[config.mk]
export PLATFORM = asap7
export DESIGN_NAME = quad_decoder
export DESIGN_NICKNAME = d
export VERILOG_FILES = /design/src/rtl/quad_pkg.sv /design/src/rtl/quad_filter.sv /design/src/rtl/quad_decoder.sv
export SDC_FILE = /design/constraint.sdc
export NUM_CORES = 1
export LEC_CHECK = 0
export ABC_AREA = 0
export BUFFER_PORTS_ARGS = -buffer_cell BUFx2_ASAP7_75t_R
export CAP_MARGIN = 10
export CORE_ASPECT_RATIO = 1.25
export CORE_MARGIN = 1
export CORE_UTILIZATION = 40
export CORNER = TC
export CTS_BUF_LIST = BUFx4_ASAP7_75t_R BUFx8_ASAP7_75t_R
export DETAILED_ROUTE_END_ITERATION = 8
export GPL_TIMING_DRIVEN = 1
export HOLD_SLACK_MARGIN = 12.0
export PLACE_DENSITY = 0.61
export REMOVE_ABC_BUFFERS = 1
export SYNTH_ARGS = -nofsm -noshare
export SYNTH_HDL_FRONTEND = slang
export SYNTH_HIERARCHICAL = 1
export SYNTH_MINIMUM_KEEP_SIZE = 0
export SYNTH_SLANG_ARGS = --single-unit
export TNS_END_PERCENT = 20
[constraint.sdc]
# times in ps, capacitances in fF
create_clock -name i_clk -period 620 [get_ports i_clk]
set_input_delay 62 -clock i_clk [delete_from_list [all_inputs] [get_ports i_clk]]
set_output_delay 62 -clock i_clk [all_outputs]
set_load 2 [all_outputs]
[src/rtl/quad_pkg.sv]
// rtl/quad_pkg.sv - shared types, accumulator limits and step classifier for the quadrature decoder
package quad_pkg;

    localparam int ACC_W = 8;
    localparam logic signed [ACC_W-1:0] ACC_MAX = 8'sh7F;
    localparam logic signed [ACC_W-1:0] ACC_MIN = 8'sh80;

    typedef enum logic [1:0] {
        STEP_NONE,
        STEP_CW,
        STEP_CCW,
        STEP_ERR
    } step_e;

    // Low two bits of each primed state are the AB value it represents.
    typedef enum logic [2:0] {
        S00      = 3'b000,
        S01      = 3'b001,
        S11      = 3'b011,
        S10      = 3'b010,
        UNPRIMED = 3'b100
    } dec_state_e;

    function automatic step_e classify(input logic [1:0] cur, input logic [1:0] nxt);
        logic [1:0] cw_ab;
        logic [1:0] ccw_ab;
        cw_ab  = {cur[0], ~cur[1]};
        ccw_ab = {~cur[0], cur[1]};
        if (nxt == cur)
            return STEP_NONE;
        else if (nxt == cw_ab)
            return STEP_CW;
        else if (nxt == ccw_ab)
            return STEP_CCW;
        else
            return STEP_ERR;
    endfunction

endpackage

[src/rtl/quad_filter.sv]
// rtl/quad_filter.sv - 2-FF synchronizer plus stability filter for one quadrature phase
module quad_filter
    import quad_pkg::*;
#(
    parameter int unsigned FILT_LEN = 4
) (
    input  logic i_clk,
    input  logic i_reset,
    input  logic i_d,
    output logic o_q,
    output logic o_valid
);

    localparam logic [7:0] LAST = 8'(FILT_LEN - 1);

    logic       r_sync1;
    logic       r_sync2;
    logic       r_q;
    logic       r_valid;
    logic [1:0] r_fill;
    logic [7:0] r_cnt;
    logic       w_cnt_done;

    assign w_cnt_done = (r_cnt == LAST);

    // Before the first acceptance the filter tracks the input and only
    // declares itself valid once it has held steady for FILT_LEN cycles;
    // r_fill keeps the stale reset contents of the synchronizer out of that.
    always_ff @(posedge i_clk) begin
        if (i_reset) begin
            r_sync1 <= 1'b0;
            r_sync2 <= 1'b0;
            r_q     <= 1'b0;
            r_valid <= 1'b0;
            r_fill  <= 2'b00;
            r_cnt   <= '0;
        end else begin
            r_sync1 <= i_d;
            r_sync2 <= r_sync1;
            r_fill  <= {r_fill[0], 1'b1};
            if (!r_fill[1]) begin
                r_cnt <= '0;
            end else if (!r_valid) begin
                if (r_sync2 != r_q) begin
                    r_q   <= r_sync2;
                    r_cnt <= '0;
                end else if (w_cnt_done) begin
                    r_valid <= 1'b1;
                    r_cnt   <= '0;
                end else begin
                    r_cnt <= r_cnt + 8'd1;
                end
            end else if (r_sync2 != r_q) begin
                if (w_cnt_done) begin
                    r_q   <= r_sync2;
                    r_cnt <= '0;
                end else begin
                    r_cnt <= r_cnt + 8'd1;
                end
            end else begin
                r_cnt <= '0;
            end
        end
    end

    assign o_q     = r_q;
    assign o_valid = r_valid;

endmodule

[src/rtl/quad_decoder.sv]
// rtl/quad_decoder.sv - x4 quadrature decoder with position, read-and-clear delta and error count
module quad_decoder
    import quad_pkg::*;
#(
    parameter int unsigned FILT_LEN = 4,
    parameter int unsigned POS_W    = 16,
    parameter int unsigned WRAP     = 1
) (
    input  logic                    i_clk,
    input  logic                    i_reset,
    input  logic                    i_quad_a,
    input  logic                    i_quad_b,
    input  logic                    i_clr,
    input  logic                    i_rd_req,
    output logic signed [POS_W-1:0] o_pos,
    output logic                    o_step_cw,
    output logic                    o_step_ccw,
    output logic                    o_dir,
    output logic signed [7:0]       o_delta_out,
    output logic                    o_rd_valid,
    output logic                    o_err,
    output logic [7:0]              o_err_cnt
);

    localparam logic signed [POS_W-1:0] POS_MAX = {1'b0, {(POS_W-1){1'b1}}};
    localparam logic signed [POS_W-1:0] POS_MIN = {1'b1, {(POS_W-1){1'b0}}};
    localparam logic signed [POS_W-1:0] POS_ONE = {{(POS_W-1){1'b0}}, 1'b1};

    logic                    w_a;
    logic                    w_b;
    logic                    w_va;
    logic                    w_vb;
    logic [1:0]              r_ab;
    logic                    r_ab_vld;
    dec_state_e              r_state;
    dec_state_e              w_next;
    step_e                   w_step;
    logic signed [POS_W-1:0] w_pos_nxt;
    logic signed [7:0]       w_acc_nxt;
    logic signed [7:0]       w_acc_fresh;

    logic signed [POS_W-1:0] r_pos;
    logic signed [7:0]       r_acc;
    logic signed [7:0]       r_delta;
    logic                    r_rd_pend;
    logic                    r_rd_valid;
    logic                    r_dir;
    logic                    r_step_cw;
    logic                    r_step_ccw;
    logic                    r_err;
    logic [7:0]              r_err_cnt;

    quad_filter #(.FILT_LEN(FILT_LEN)) u_filt_a (
        .i_clk   (i_clk),
        .i_reset (i_reset),
        .i_d     (i_quad_a),
        .o_q     (w_a),
        .o_valid (w_va)
    );

    quad_filter #(.FILT_LEN(FILT_LEN)) u_filt_b (
        .i_clk   (i_clk),
        .i_reset (i_reset),
        .i_d     (i_quad_b),
        .o_q     (w_b),
        .o_valid (w_vb)
    );

    // Pipeline stage between filter and decoder sets the fixed step latency.
    always_ff @(posedge i_clk) begin
        if (i_reset) begin
            r_ab     <= 2'b00;
            r_ab_vld <= 1'b0;
        end else begin
            r_ab     <= {w_a, w_b};
            r_ab_vld <= w_va & w_vb;
        end
    end

    always_ff @(posedge i_clk) begin
        if (i_reset)
            r_state <= UNPRIMED;
        else
            r_state <= w_next;
    end

    always_comb begin
        w_next = r_state;
        w_step = STEP_NONE;
        if (r_ab_vld) begin
            w_next = dec_state_e'({1'b0, r_ab});
            if (r_state != UNPRIMED)
                w_step = classify(r_state[1:0], r_ab);
        end
    end

    always_comb begin
        w_pos_nxt   = r_pos;
        w_acc_nxt   = r_acc;
        w_acc_fresh = 8'sh00;
        if (w_step == STEP_CW) begin
            if (WRAP != 0 || r_pos != POS_MAX)
                w_pos_nxt = r_pos + POS_ONE;
            if (r_acc != ACC_MAX)
                w_acc_nxt = r_acc + 8'sh01;
            w_acc_fresh = 8'sh01;
        end else if (w_step == STEP_CCW) begin
            if (WRAP != 0 || r_pos != POS_MIN)
                w_pos_nxt = r_pos - POS_ONE;
            if (r_acc != ACC_MIN)
                w_acc_nxt = r_acc - 8'sh01;
            w_acc_fresh = 8'shFF;
        end
    end

    // A read latches the accumulator one cycle after the request so a step
    // decoded on the request edge is still included.
    always_ff @(posedge i_clk) begin
        if (i_reset) begin
            r_pos      <= '0;
            r_acc      <= '0;
            r_delta    <= '0;
            r_rd_pend  <= 1'b0;
            r_rd_valid <= 1'b0;
            r_dir      <= 1'b0;
            r_step_cw  <= 1'b0;
            r_step_ccw <= 1'b0;
            r_err      <= 1'b0;
            r_err_cnt  <= '0;
        end else begin
            r_step_cw  <= (w_step == STEP_CW);
            r_step_ccw <= (w_step == STEP_CCW);
            r_err      <= (w_step == STEP_ERR);
            if (w_step == STEP_CW)
                r_dir <= 1'b1;
            else if (w_step == STEP_CCW)
                r_dir <= 1'b0;
            r_rd_pend  <= i_rd_req;
            r_rd_valid <= r_rd_pend;
            if (i_clr) begin
                r_pos     <= '0;
                r_acc     <= '0;
                r_err_cnt <= '0;
                if (r_rd_pend)
                    r_delta <= '0;
            end else begin
                r_pos <= w_pos_nxt;
                if (w_step == STEP_ERR && r_err_cnt != 8'hFF)
                    r_err_cnt <= r_err_cnt + 8'd1;
                if (r_rd_pend) begin
                    r_delta <= r_acc;
                    r_acc   <= w_acc_fresh;
                end else begin
                    r_acc <= w_acc_nxt;
                end
            end
        end
    end

    assign o_pos       = r_pos;
    assign o_step_cw   = r_step_cw;
    assign o_step_ccw  = r_step_ccw;
    assign o_dir       = r_dir;
    assign o_delta_out = r_delta;
    assign o_rd_valid  = r_rd_valid;
    assign o_err       = r_err;
    assign o_err_cnt   = r_err_cnt;

endmodule
-- After elaboration in Yosys (flattened, before gate mapping)
Cells that the tools add are included.
- word-level logic and storage cells: 109
- register bits: 80
- output and inout port bits: 37
- input bits: 6
- eq/ne operators: 17
- bitwise logic cells: 5
- add/subtract/negate cells: 7
- reduce and logical (&&, ||, !) cells: 10
- mux-type cells: 43
- operators with widths (operator ; number):
    $mux 8 ; 18
    $mux 16 ; 2
    $add 8x1->8 const B ; 3
    $ne 8x8->1 const B ; 3
    $mux 1 ; 19
    $add 16x2->16 const B ; 1
    $eq 8x2->1 const B ; 2
    $sub 16x2->16 const B ; 1
    $reduce_and 3->1 ; 3
    $add 8x2->8 const B ; 1
    $mux 2 ; 4
    $sub 8x2->8 const B ; 1
    $eq 2x2->1 ; 3
    $reduce_bool 3->1 ; 2
    $reduce_or 2->1 ; 3
    $eq 2x2->1 const B ; 2
    $ne 2x2->1 const B ; 2
    $not 1->1 ; 4
    $ne 3x2->1 const B ; 1
    $ne 3x3->1 const B ; 1
    $eq 2x1->1 const B ; 1
    $ne 1x1->1 ; 2
    $reduce_bool 2->1 ; 1
    $and 1x1->1 ; 1
    $logic_and 1x1->1 ; 1

-- Logic depth before layout (Yosys ltp)
Gate-level depths: netlist of run 1.
- depth in word-level cells: 11
- depth in mapped cells: 15
- gate-level depth less buffers: 13

-- Cells and area by module
The synthesis of run 1 kept the hierarchy.
- modules (own cells, without submodules) (module ; cells each ; area an instance (sq um) ; sequential area each (sq um) ; times used):
    quad_decoder ; 401 ; 49.135 ; 15.163 ; 1
    quad_filter ; 54 ; 8.136 ; 4.082 ; 2

-- Least setup slack after synthesis of run 1
OpenSTA, ideal clock, no wires.
- kind: register to register
- start point: reg r_state[0]
- end point: reg r_acc[7]
- path buffers: 1
- arrival: 481.1 ps
- cell stages (with the launch flop): 15
- setup slack: 133.2 ps
- clock period less this slack: 486.8 ps
- required time: 614.3 ps
- setup time: 5.7 ps
- path through: DFFHQNx1 XNOR2x1 AND4x2 AO21x2 INVx3 BUFx4f FAx1 INVx1 FAx1 OR4x1 AO21x1 OA21x2 XNOR2x2 OA211x2 OA21x2
- longest elaborated chain between the ends: 11
- elaborated cells between the ends (all ways): 20
- classes of those cells: eq/ne (7); mux (9); bitwise (1); reduce/logical (3)
- RTL lines (what ; RTL line ; source):
    start, declared ; quad_decoder.sv:35 ; dec_state_e r_state;
    start signal, assigned ; quad_decoder.sv:84 ; r_state <= w_next;
    $not 1->1 ; quad_pkg.sv:28 ; ccw_ab = {~cur[0], cur[1]};
    $eq 2x2->1 ; quad_pkg.sv:33 ; else if (nxt == ccw_ab)
    $mux 1 ; quad_pkg.sv:33 ;
    $mux 2 ; quad_pkg.sv:31 ; else if (nxt == cw_ab)
    $mux 2 ; quad_pkg.sv:29 ; if (nxt == cur)
    $mux 2 (*) ; quad_decoder.sv:92 ; if (r_state != UNPRIMED)
    $mux 2 (*) ; quad_decoder.sv:90 ; if (r_ab_vld) begin
    $eq 2x2->1 ; quad_decoder.sv:107 ; end else if (w_step == STEP_CCW) begin
    $mux 8 ; quad_decoder.sv:107 ;
    $mux 8 ; quad_decoder.sv:101 ; if (w_step == STEP_CW) begin
    $mux 8 ; quad_decoder.sv:150 ; if (r_rd_pend) begin
    end signal, assigned ; quad_decoder.sv:152 ; r_acc <= w_acc_fresh;
    end signal, assigned ; quad_decoder.sv:154 ; r_acc <= w_acc_nxt;
    end, declared ; quad_decoder.sv:43 ; logic signed [7:0] r_acc;
Mark *: on every way between the ends. The rest lies on a longest branch, timed or not.
A chain may end at the register's enable or synchronous reset.

-- Worst setup path after layout of run 1
- start point: reg r_ab_vld
- end point: reg r_acc[7]
- longest elaborated chain between the ends: 5
- elaborated cells between the ends (all ways): 11
- classes of those cells: eq/ne (3); mux (5); reduce/logical (3)
- RTL lines (what ; RTL line ; source):
    start, declared ; quad_decoder.sv:34 ; logic r_ab_vld;
    start signal, assigned ; quad_decoder.sv:76 ; r_ab_vld <= w_va & w_vb;
    $mux 2 (*) ; quad_decoder.sv:90 ;
    $eq 2x2->1 ; quad_decoder.sv:107 ;
    $mux 8 ; quad_decoder.sv:107 ;
    $mux 8 ; quad_decoder.sv:101 ;
    $mux 8 ; quad_decoder.sv:150 ;
Marked as above.

==> key figures, run 1 <==
Worst setup path
  – R2R cell count: 13
  – Worst Path Arrival: 599 ps
  – Critical path capture point type: flop
  – Crit path kind: reg -> reg
  – Worst reg2reg startpoint: r_ab_vld$_SDFF_PP0_
  – Worst r2r dst: r_acc[7]$_SDFFE_PP0P_
  – Crit-path max FO: 24
  – FF-to-FF setup slack: roughly 82 ps
  – Startpoint types: flop
  – Required time of the critical path: about 680 ps

Final layout
  – Most common cell after layout, fill and taps aside: DFFHQNx1
  – # nets final: between 500 and 600
  – Layout cell share with drive strength beyond 1: 0.340
  – Finished Cell Area: 71.0 um^2
  – Most frequent cells in the layout: DFFHQNx1 (80), INVx1 (68), BUFx2 (45), AND2x2 (38), OR3x1 (29)
  – Area delta synth->final: 8.54%
  – # diodes: 0

Timing
  – Final Cycle Share: 0.868
  – Pins Over Slew Limit: 0
  – Setup_tns: 0 ps
  – Worst Tran Pin Value: approximately 180 ps
  – RSZ-0062 raised after global routing: no
  – Final min period: approximately 540 ps
  – Final hold viol count: 0
  – Relative slew slack: 0.427
  – WHS: 28.7 ps
  – Max Clk Rate: roughly 1900 MHz
  – Post-Route Skew: 4.89 ps
  – Final count of negative-setup-slack endpoints: 0

Run status
  – Status: finished clean

Drt
  – Vias post-DR: 4278
  – Starting DRC count in detailed routing: 92
  – DRT Pass-1 Iters: 4
  – Antenna-violating nets left: 0
  – WL/cell: 1.74 um
  – DRC violations left: 0
  – Final WL: between 1000 and 1500 um
  – Via density: 6.63

Synthesis
  – Simple-gate share of the synthesized area: 0.289
  – Xor/xnor share of the synthesized area: 0.0825
  – Syn Std Cell Area: 65.4 um^2
  – Largest family of logic cells by synthesized area: simple AND/OR/NAND/NOR gates
  – Synth unique cells: 40
  – Synthesized flop and latch total: 80
  – Adder-cell share of the synthesized area: 0.00936
  – Seq/Total Area, Yosys: 0.357
  – Synth warn: 34
  – Gate Count Post-Synth: 509
  – Complex-gate fraction of the synthesized area: 0.178
  – Mapped Avg Cell Area: 0.128 um^2

Die
  – Die X: 13.4 um
  – Initial Utilization: 0.409
  – Site Rows: 52
  – Total I/O pin count: 43
  – Placeable Area: 160 um^2
  – Die height: 16.3 um
  – Die area: 219 um^2

Global routing
  – Global-route wire length before repair: ~1800 um
  – Largest net degree at the start of global routing: 31
  – M3 track demand over resource: 0.136
  – Global route hottest layer: M3
  – M2 usage: 0.132
  – Number of global-route vias before repair: 4123
  – Grt total ovfl: 0
  – M4 GRT Util: 0.0162
  – GRT Overall Usage: 0.0648

CTS
  – Post-CTS resize count: 0
  – Post-CTS setup buffers: 0
  – CTS max path bufs: 2
  – Worst skew pair latency: around 66 ps
  – H-tree levels: 3
  – TritonCTS clock tree: built
  – Clk root buf: BUFx4
  – Number of sinks on the clock net: 80
  – CTS Buf Count: 9
  – Reg clk slew, reported paths: between 20 and 30 ps

Worst hold path
  – Hold Path Sink: u_filt_a/r_sync1$_SDFF_PP0_
  – Min-delay worst type: in -> reg
  – Hold Path Cell Cnt: 3
  – Hold Startpoint: i_quad_a

Pwr
  – Pwr Total: 272 uW
  – Psw: roughly 69 uW
  – Clock power frac: 0.353
  – Switching part of the total: 0.252
  – Internal: 204 uW
  – PwrDens: approximately 3800 nW/um^2
  – VDD IR max: 0.00115 V
  – Leak: around 0.07 uW
  – Gate power share: 0.070
  – Sequential share of power: 0.577

Place
  – Dpl cell area: 69.1 um^2
  – Post-DP HPWL: 799 um
  – Port Buffers: 42
  – Final Wtd Congestion: 0.568

Run
  – Max-Cap Viols: 0
## power by group through the flow
stage	sequential, uW	combinational, uW	clock [uW]
2_1_floorplan	163	15.4	0
3_3_place_gp	164	18.6	0
3_5_place_dp	164	18.9	0
4_1_cts	157	19.2	97.8
5_1_grt	157	20.1	102
6_report	157	19.1	96.1
## final cells by class
| cell class | instances | area, um^2 |
|---|---|---|
| clock inverter | 4 | 0.350 |
| clock buffer | 12 | 1.30 |
| timing repair buffer | 46 | 3.37 |
| fill | 787 | 89.0 |
| sequential | 80 | 23.3 |
| multi-input combinational | 330 | 36.6 |
| inverter | 69 | 3.05 |
| tap | 104 | 3.03 |
## critical path: stages, from the launching register on
cell	delay (ps)
DFFHQNx1	84
INVx1	35
AND3x1	50
AO21x2	35
INVx3	30
FAx1	57
INVx1	25
FAx1	50
OR4x1	31
AO21x1	18
OA21x2	22
XNOR2x2	34
OA211x2	30
OA21x2	24
## cells by family (layout without fill, tap and decap cells)
family / after synthesis / in the layout
adders and majority gates: 3 / 3
buffers and inverters: 99 / 131
AOI/OAI and AO/OA: 95 / 95
xor gates and xnor gates: 33 / 33
DFF: 80 / 80
and+or+nand+nor: 199 / 199
## repair_timing
| action | CTS | global route |
|---|---|---|
| setup endpoints to repair | 0 | 0 |
| endpoints found under the hold margin | 3 | 0 |
| hold buffers | 3 | 0 |
## per-stage QoR
stage / utilization / std cells / worst slack, ps
detailed placement: 0.432 / 626 / 94.8
CTS: 0.444 / 645 / 88.9
floorplan: - / 479 / 62.2
global route: 0.444 / 645 / 65.0
global placement: 0.432 / 626 / 107
finish: 0.444 / 645 / 81.9
## worst max path at each step
stage	to	cells past startpoint	start
6_report	r_acc[7]$_SDFFE_PP0P_	13	r_ab_vld$_SDFF_PP0_
2_1_floorplan	r_acc[7]$_SDFFE_PP0P_	13	r_ab_vld$_SDFF_PP0_
5_1_grt	r_acc[7]$_SDFFE_PP0P_	13	r_ab_vld$_SDFF_PP0_
3_3_place_gp	r_acc[7]$_SDFFE_PP0P_	13	r_ab_vld$_SDFF_PP0_
3_5_place_dp	r_acc[7]$_SDFFE_PP0P_	13	r_ab_vld$_SDFF_PP0_
4_1_cts	r_acc[7]$_SDFFE_PP0P_	13	r_ab_vld$_SDFF_PP0_
## synthesized netlist by cell type (all sizes together)
master,count,share of area
AND4,16,0.026
OR5,9,0.016
AO32,4,0.0071
AOI211,5,0.013
NAND2,24,0.032
DFFHQN,80,0.36
AOI221,6,0.019
OAI21,10,0.018
AO221,1,0.0022
AOI22,2,0.0045
AND5,4,0.0071
AND2,42,0.060
OR3,29,0.039
AO21,24,0.033
OR4,10,0.016
XOR2,4,0.0098
AO22,1,0.0022
OR2,9,0.013
FA,3,0.0094
AND3,25,0.034
OA211,11,0.020
OAI22,1,0.0022
BUF,30,0.038
NOR2,26,0.035
OA21,20,0.031
AO211,5,0.018
XNOR2,29,0.073
INV,69,0.047
AOI21,5,0.0089
NAND3,5,0.012
## registers in the layout, summed over array words and instances, names as in the netlist, 2 cells and up
register         cells
o_delta_out          8
o_err_cnt            8
o_pos               16
r_ab                 2
r_acc                8
r_state              3
u_filt_a/r_cnt       8
u_filt_a/r_fill      2
u_filt_b/r_cnt       8
u_filt_b/r_fill      2
## per-layer routing
metal | share of wire | wire length [um]
M2 | 0.38 | 430
M3 | 0.51 | 574
M4 | 0.061 | 68
M5 | 0.044 | 49
M6 | 0 | 0
M7 | 0 | 0
No activity file was read; power rests on OpenSTA's default activity.
==> inputs of run 2 (changes only) <==
Settings changed: CORE_UTILIZATION 40 to 29, PLACE_DENSITY 0.61 to 0.49.
==> key figures, run 2 (synthesis results as in run 1) <==
Final layout
  – Layout Utilization: 0.324 (-0.120)
  – Reg area: 23.3 um^2 (unchanged)
  – Fillers: 987 (+25%)
  – Cell Count, Final, Fillers Out: 662 (+2.6%)
  – Most frequent cells in the layout: DFFHQNx1 (80), INVx1 (68), BUFx2 (45), AND2x2 (38), OR3x1 (29)
  – # nets final: 545 (unchanged)
  – Area occupied by multi-input gates: 36.6 um^2 (unchanged)
  – Layout cell share with drive strength beyond 1: 0.339 (-0.00122)
  – Max FFs per register: 16 (unchanged)
  – Area delta synth->final: 9.14%
  – # diodes: 0 (unchanged)
  – Finished Cell Area: 71.4 um^2 (+0.55%)
  – Most common cell after layout, fill and taps aside: DFFHQNx1

Worst setup path
  – WP buf/inv: 3 (unchanged)
  – Critical path capture point type: flop
  – Startpoint types: flop
  – CP max stage delay: 84 ps (about the same)
  – Crit path kind: reg -> reg
  – Critical path's slowest cell: DFFHQNx1
  – Family with the most delay on the worst path: compound AO/OA/AOI/OAI gates
  – Crit-path max FO: 24 (unchanged)
  – Required time of the critical path: 680 ps (about the same)
  – FF-to-FF setup slack: 86 ps (+5 ps)
  – Worst Path Arrival: 593 ps (-6 ps)
  – Worst path cell trace: INVx1, AND3x1, AO21x2, INVx3, FAx1, INVx1, FAx1, OR4x1, AO21x1, OA21x2, XNOR2x2, OA211x2, OA21x2

CTS
  – Reg clk slew, reported paths: 25 ps (about the same)
  – Clk root buf: BUFx4
  – Post-cts hold buffer count: 2 (-1)
  – Post-CTS resize count: 0 (unchanged)
  – Post-CTS setup buffers: 0 (unchanged)
  – H-tree levels: 3 (unchanged)
  – TritonCTS clock tree: built
  – CTS max path bufs: 2 (unchanged)
  – Number of sinks on the clock net: 80 (unchanged)
  – Worst skew pair latency: 65 ps (about the same)
  – CTS Buf Count: 9 (unchanged)

Drt
  – DRT Pass-1 Iters: 4 (unchanged)
  – Antenna-violating nets left: 0 (unchanged)
  – Starting DRC count in detailed routing: 131 (+42%)
  – Final WL: 1160 um (+3.3%)
  – Vias post-DR: 4311 (+0.77%)
  – Via density: 6.51 (-1.8%)
  – DRC violations left: 0 (unchanged)
  – WL/cell: 1.75 um (+0.65%)

Timing
  – Setup_tns: 0 ps (unchanged)
  – Max Clk Rate: 1870 MHz (+0.86%)
  – Relative slew slack: 0.435 (+0.00767)
  – Pins Over Slew Limit: 0 (unchanged)
  – Worst Tran Pin Value: 181 ps (-2.45 ps)
  – Final Cycle Share: 0.861 (-0.00740)
  – Final count of negative-setup-slack endpoints: 0 (unchanged)
  – Final min period: 534 ps (-4.59 ps)
  – Final hold viol count: 0 (unchanged)
  – Post-Route Skew: 3.98 ps (-0.910 ps)
  – RSZ-0062 raised after global routing: no

Global routing
  – GRT Overall Usage: 0.0498 (-0.0149)
  – Number of global-route vias before repair: 4064 (-1.4%)
  – Global-route wire length before repair: 1870 um (+1.3%)
  – Largest net degree at the start of global routing: 31 (unchanged)
  – Grt total ovfl: 0 (unchanged)

Worst hold path
  – Min-delay worst type: in -> reg

Pwr
  – PwrDens: 3750 nW/um^2 (-2.3%)
  – VDD IR max: 0.000908 V (-21%)
  – Leak: 0.0695 uW (-0.26%)

Place
  – Dpl cell area: 69.6 um^2 (+0.76%)
  – Port Buffers: 42 (unchanged)
  – Final Wtd Congestion: 0.541 (-4.8%)
  – Placed Instances: 644 (+2.9%)
  – Post-DP HPWL: 825 um (+3.3%)

Die
  – Total I/O pin count: 43 (unchanged)
  – Die area: 290 um^2 (+32%)
  – Die X: 15.4 um (+15%)
  – Die height: 18.8 um (+15%)
  – Site Rows: 61 (+17%)
  – Placeable Area: 221 um^2 (+38%)
  – Initial Utilization: 0.297 (-0.112)

Run
  – Max-Cap Viols: 0 (unchanged)

Run status
  – Status: finished clean
==> run 2: through the flow <==
| stage | setup slack (ps) | total power (uW) | hold WS (ps) |
|---|---|---|---|
| CTS | 89.8 | 271 | 12.6 |
| global route | 67.5 | 277 | 24.7 |
| detailed placement | 95.5 | 182 | 49.6 |
| floorplan | 62.2 | 179 | 47.7 |
| finish | 86.5 | 268 | 29.9 |
| global placement | 105 | 182 | 49.0 |
==> run 2: layout make-up <==
class	count	share of cell area
multi-input combinational	330	0.512
sequential	80	0.327
tap	122	0.0498
timing repair buffer	46	0.0472
inverter	69	0.0427
clock buffer	12	0.0182
clock inverter	3	0.00306
==> run 2: routing by layer <==
metal	wire length (um)	up-vias	track usage
M1	-	1758	-
M2	459	2340	0.103
M3	593	173	0.106
M4	61	40	0.0118
M5	45	0	0.0218
M6	0	0	0
M7	0	-	0
==> run 2: worst min-delay path, delay by kind of cell <==
kind / cells / cell delay, ps
and+or+nand+nor: 1 / 17
buffers and inverters: 2 / 31
==> run 2: final timing paths <==
check,startpoint,depth (start not counted),endpoint
worst max-delay path,r_ab_vld$_SDFF_PP0_,13,r_acc[7]$_SDFFE_PP0P_
worst min-delay path,i_quad_b,3,u_filt_b/r_sync1$_SDFF_PP0_
worst max register to register,r_ab_vld$_SDFF_PP0_,13,r_acc[7]$_SDFFE_PP0P_
worst min register to register,u_filt_b/r_fill[0]$_DFF_P_,1,u_filt_b/r_fill[1]$_SDFF_PP0_
==> run 2: power breakdown <==
part | internal [uW] | switching (uW) | total (uW)
logic | 9.53 | 9.42 | 19.0
clock network | 39.0 | 52.4 | 91.4
registers | 154 | 3.33 | 157
total | 202 | 65.2 | 268
==> inputs of run 3 (changes only) <==
Settings changed: CORE_UTILIZATION 29 to 30, PLACE_DENSITY 0.49 to 0.5.
==> key figures, run 3 (synthesis results as in run 1) <==
Final layout
  – Most frequent cells in the layout: DFFHQNx1 (80), INVx1 (68), BUFx2 (45), AND2x2 (38), OR3x1 (29)
  – # nets final: 545 (unchanged)
  – Max FFs per register: 16 (unchanged)
  – Layout cell share with drive strength beyond 1: 0.340 (+0.00122)
  – Finished Cell Area: 71.6 um^2 (+0.37%)
  – Area delta synth->final: 9.54%
  – Most common cell after layout, fill and taps aside: DFFHQNx1
  – # diodes: 0 (unchanged)

Worst hold path
  – Min-delay worst type: in -> reg

Timing
  – Final hold viol count: 0 (unchanged)
  – Relative slew slack: 0.446 (+0.0112)
  – Post-Route Skew: 5.08 ps (+1.10 ps)
  – Pins Over Slew Limit: 0 (unchanged)
  – Final min period: 531 ps (-2.38 ps)
  – Setup_tns: 0 ps (unchanged)
  – Max Clk Rate: 1880 MHz (+0.45%)
  – RSZ-0062 raised after global routing: no
  – Final Cycle Share: 0.857 (-0.00384)
  – Worst Tran Pin Value: 177 ps (-3.58 ps)
  – WHS: 29.7 ps (-0.172 ps)
  – Final count of negative-setup-slack endpoints: 0 (unchanged)

Drt
  – Via density: 6.53 (+0.29%)
  – WL/cell: 1.77 um (+0.84%)
  – DRC violations left: 0 (unchanged)
  – Final WL: 1170 um (+0.69%)
  – DRT Pass-1 Iters: 3 (-1)
  – Antenna-violating nets left: 0 (unchanged)
  – Starting DRC count in detailed routing: 86 (-34%)
  – Vias post-DR: 4317 (+0.14%)

Die
  – Die height: 18.5 um (-1.5%)
  – Die X: 15.2 um (-1.5%)
  – Die area: 281 um^2 (-2.9%)
  – Total I/O pin count: 43 (unchanged)
  – Initial Utilization: 0.306 (+0.00988)
  – Site Rows: 60 (-1.6%)
  – Placeable Area: 213 um^2 (-3.2%)

Pwr
  – Switching part of the total: 0.244 (+0.000341)
  – Clock power frac: 0.369 (+0.027)
  – Internal: 211 uW (+4.3%)
  – Sequential share of power: 0.563 (-0.024)
  – Psw: 68.1 uW (+4.5%)
  – Gate power share: 0.068 (-0.003)
  – Leak: 0.0700 uW (+0.70%)
  – PwrDens: 3900 nW/um^2 (+4.0%)
  – VDD IR max: 0.00127 V (+40%)

Global routing
  – Global-route wire length before repair: 1920 um (+2.5%)
  – Grt total ovfl: 0 (unchanged)
  – Largest net degree at the start of global routing: 31 (unchanged)
  – Number of global-route vias before repair: 4150 (+2.1%)
  – GRT Overall Usage: 0.0520 (+0.00220)

CTS
  – CTS max path bufs: 2 (unchanged)
  – H-tree levels: 3 (unchanged)
  – Clk root buf: BUFx4
  – Reg clk slew, reported paths: 26 ps (about the same)
  – CTS Buf Count: 9 (unchanged)
  – Number of sinks on the clock net: 80 (unchanged)
  – TritonCTS clock tree: built
  – Worst skew pair latency: 66 ps (about the same)
  – Post-CTS resize count: 0 (unchanged)

Run status
  – Status: finished clean

Place
  – Final Wtd Congestion: 0.542 (+0.26%)
  – Dpl cell area: 69.6 um^2 (about the same)
  – Port Buffers: 42 (unchanged)
  – Post-DP HPWL: 850 um (+3.0%)

Worst setup path
  – Crit-path max FO: 24 (unchanged)
  – Critical path capture point type: flop
  – Required time of the critical path: 680 ps (about the same)
  – Startpoint types: flop
  – Worst Path Arrival: 592 ps (-2 ps)
  – Crit path kind: reg -> reg

Run
  – Max-Cap Viols: 0 (unchanged)
==> run 3: cell types whose count changed in the layout (fill, tap and decap cells not counted), sizes merged <==
| cell | change |
|---|---|
| BUF | +1 |
==> run 3: layer usage <==
| metal | global-route usage | routed length, um | up-vias | share of wire |
|---|---|---|---|---|
| M1 | - | - | 1758 | - |
| M6 | 0 | 0 | 0 | 0 |
| M5 | 0.0169 | 34 | 0 | 0.029 |
| M7 | 0 | 0 | - | 0 |
| M2 | 0.110 | 463 | 2376 | 0.40 |
| M4 | 0.0156 | 58 | 39 | 0.050 |
| M3 | 0.110 | 610 | 144 | 0.52 |
==> run 3: what timing repair did <==
action / CTS / global route
setup endpoints to repair: 0 / 0
endpoints found under the hold margin: 2 / 1
setup buffers: 0 / 0
hold buffers: 2 / 1
==> run 3: layout make-up <==
cell class,count,area [um^2]
Clock buffer,13,1.55
Inverter,69,3.05
Timing Repair Buffer,46,3.37
Sequential cell,80,23.3
Clock inverter,3,0.292
Multi-Input combinational cell,330,36.6
Tap cell,120,3.50
Fill cell,1043,142
==> run 3: path summary, 6_finish.rpt <==
kind	start	endpoint	slack (ps)	depth (start not counted)
max reg2reg	r_ab_vld$_SDFF_PP0_	r_acc[7]$_SDFFE_PP0P_	89	13
min	i_quad_a	u_filt_a/r_sync1$_SDFF_PP0_	30	3
max	r_ab_vld$_SDFF_PP0_	r_acc[7]$_SDFFE_PP0P_	89	13
min reg2reg	u_filt_a/r_fill[0]$_DFF_P_	u_filt_a/r_fill[1]$_SDFF_PP0_	49	1
==> run 3: worst max-delay path: stages, from the launching register on <==
cell and delay (ps):
DFFHQNx1 85, INVx1 35, AND3x1 50, AO21x2 35, INVx3 30, FAx1 55, INVx1 24, FAx1 48
OR4x1 30, AO21x1 18, OA21x2 23, XNOR2x2 34, OA211x2 30, OA21x2 24
==> run 3: stage by stage <==
step / setup slack (ps) / util / std cells / total power [uW]
floorplan: 62.2 / - / 479 / 179
global placement: 105 / 0.326 / 642 / 182
detailed placement: 96.4 / 0.326 / 642 / 183
CTS: 88.5 / 0.335 / 660 / 281
global route: 69.3 / 0.336 / 661 / 286
finish: 88.8 / 0.336 / 661 / 279
==> run 3: power groups by stage <==
stage / Sequential, uW / Clock, uW / Combinational, uW
2_1_floorplan: 163 / 0 / 15.4
4_1_cts: 157 / 105 / 19.2
3_5_place_dp: 164 / 0 / 18.9
6_report: 157 / 103 / 19.1
5_1_grt: 157 / 109 / 20.2
3_3_place_gp: 164 / 0 / 18.8
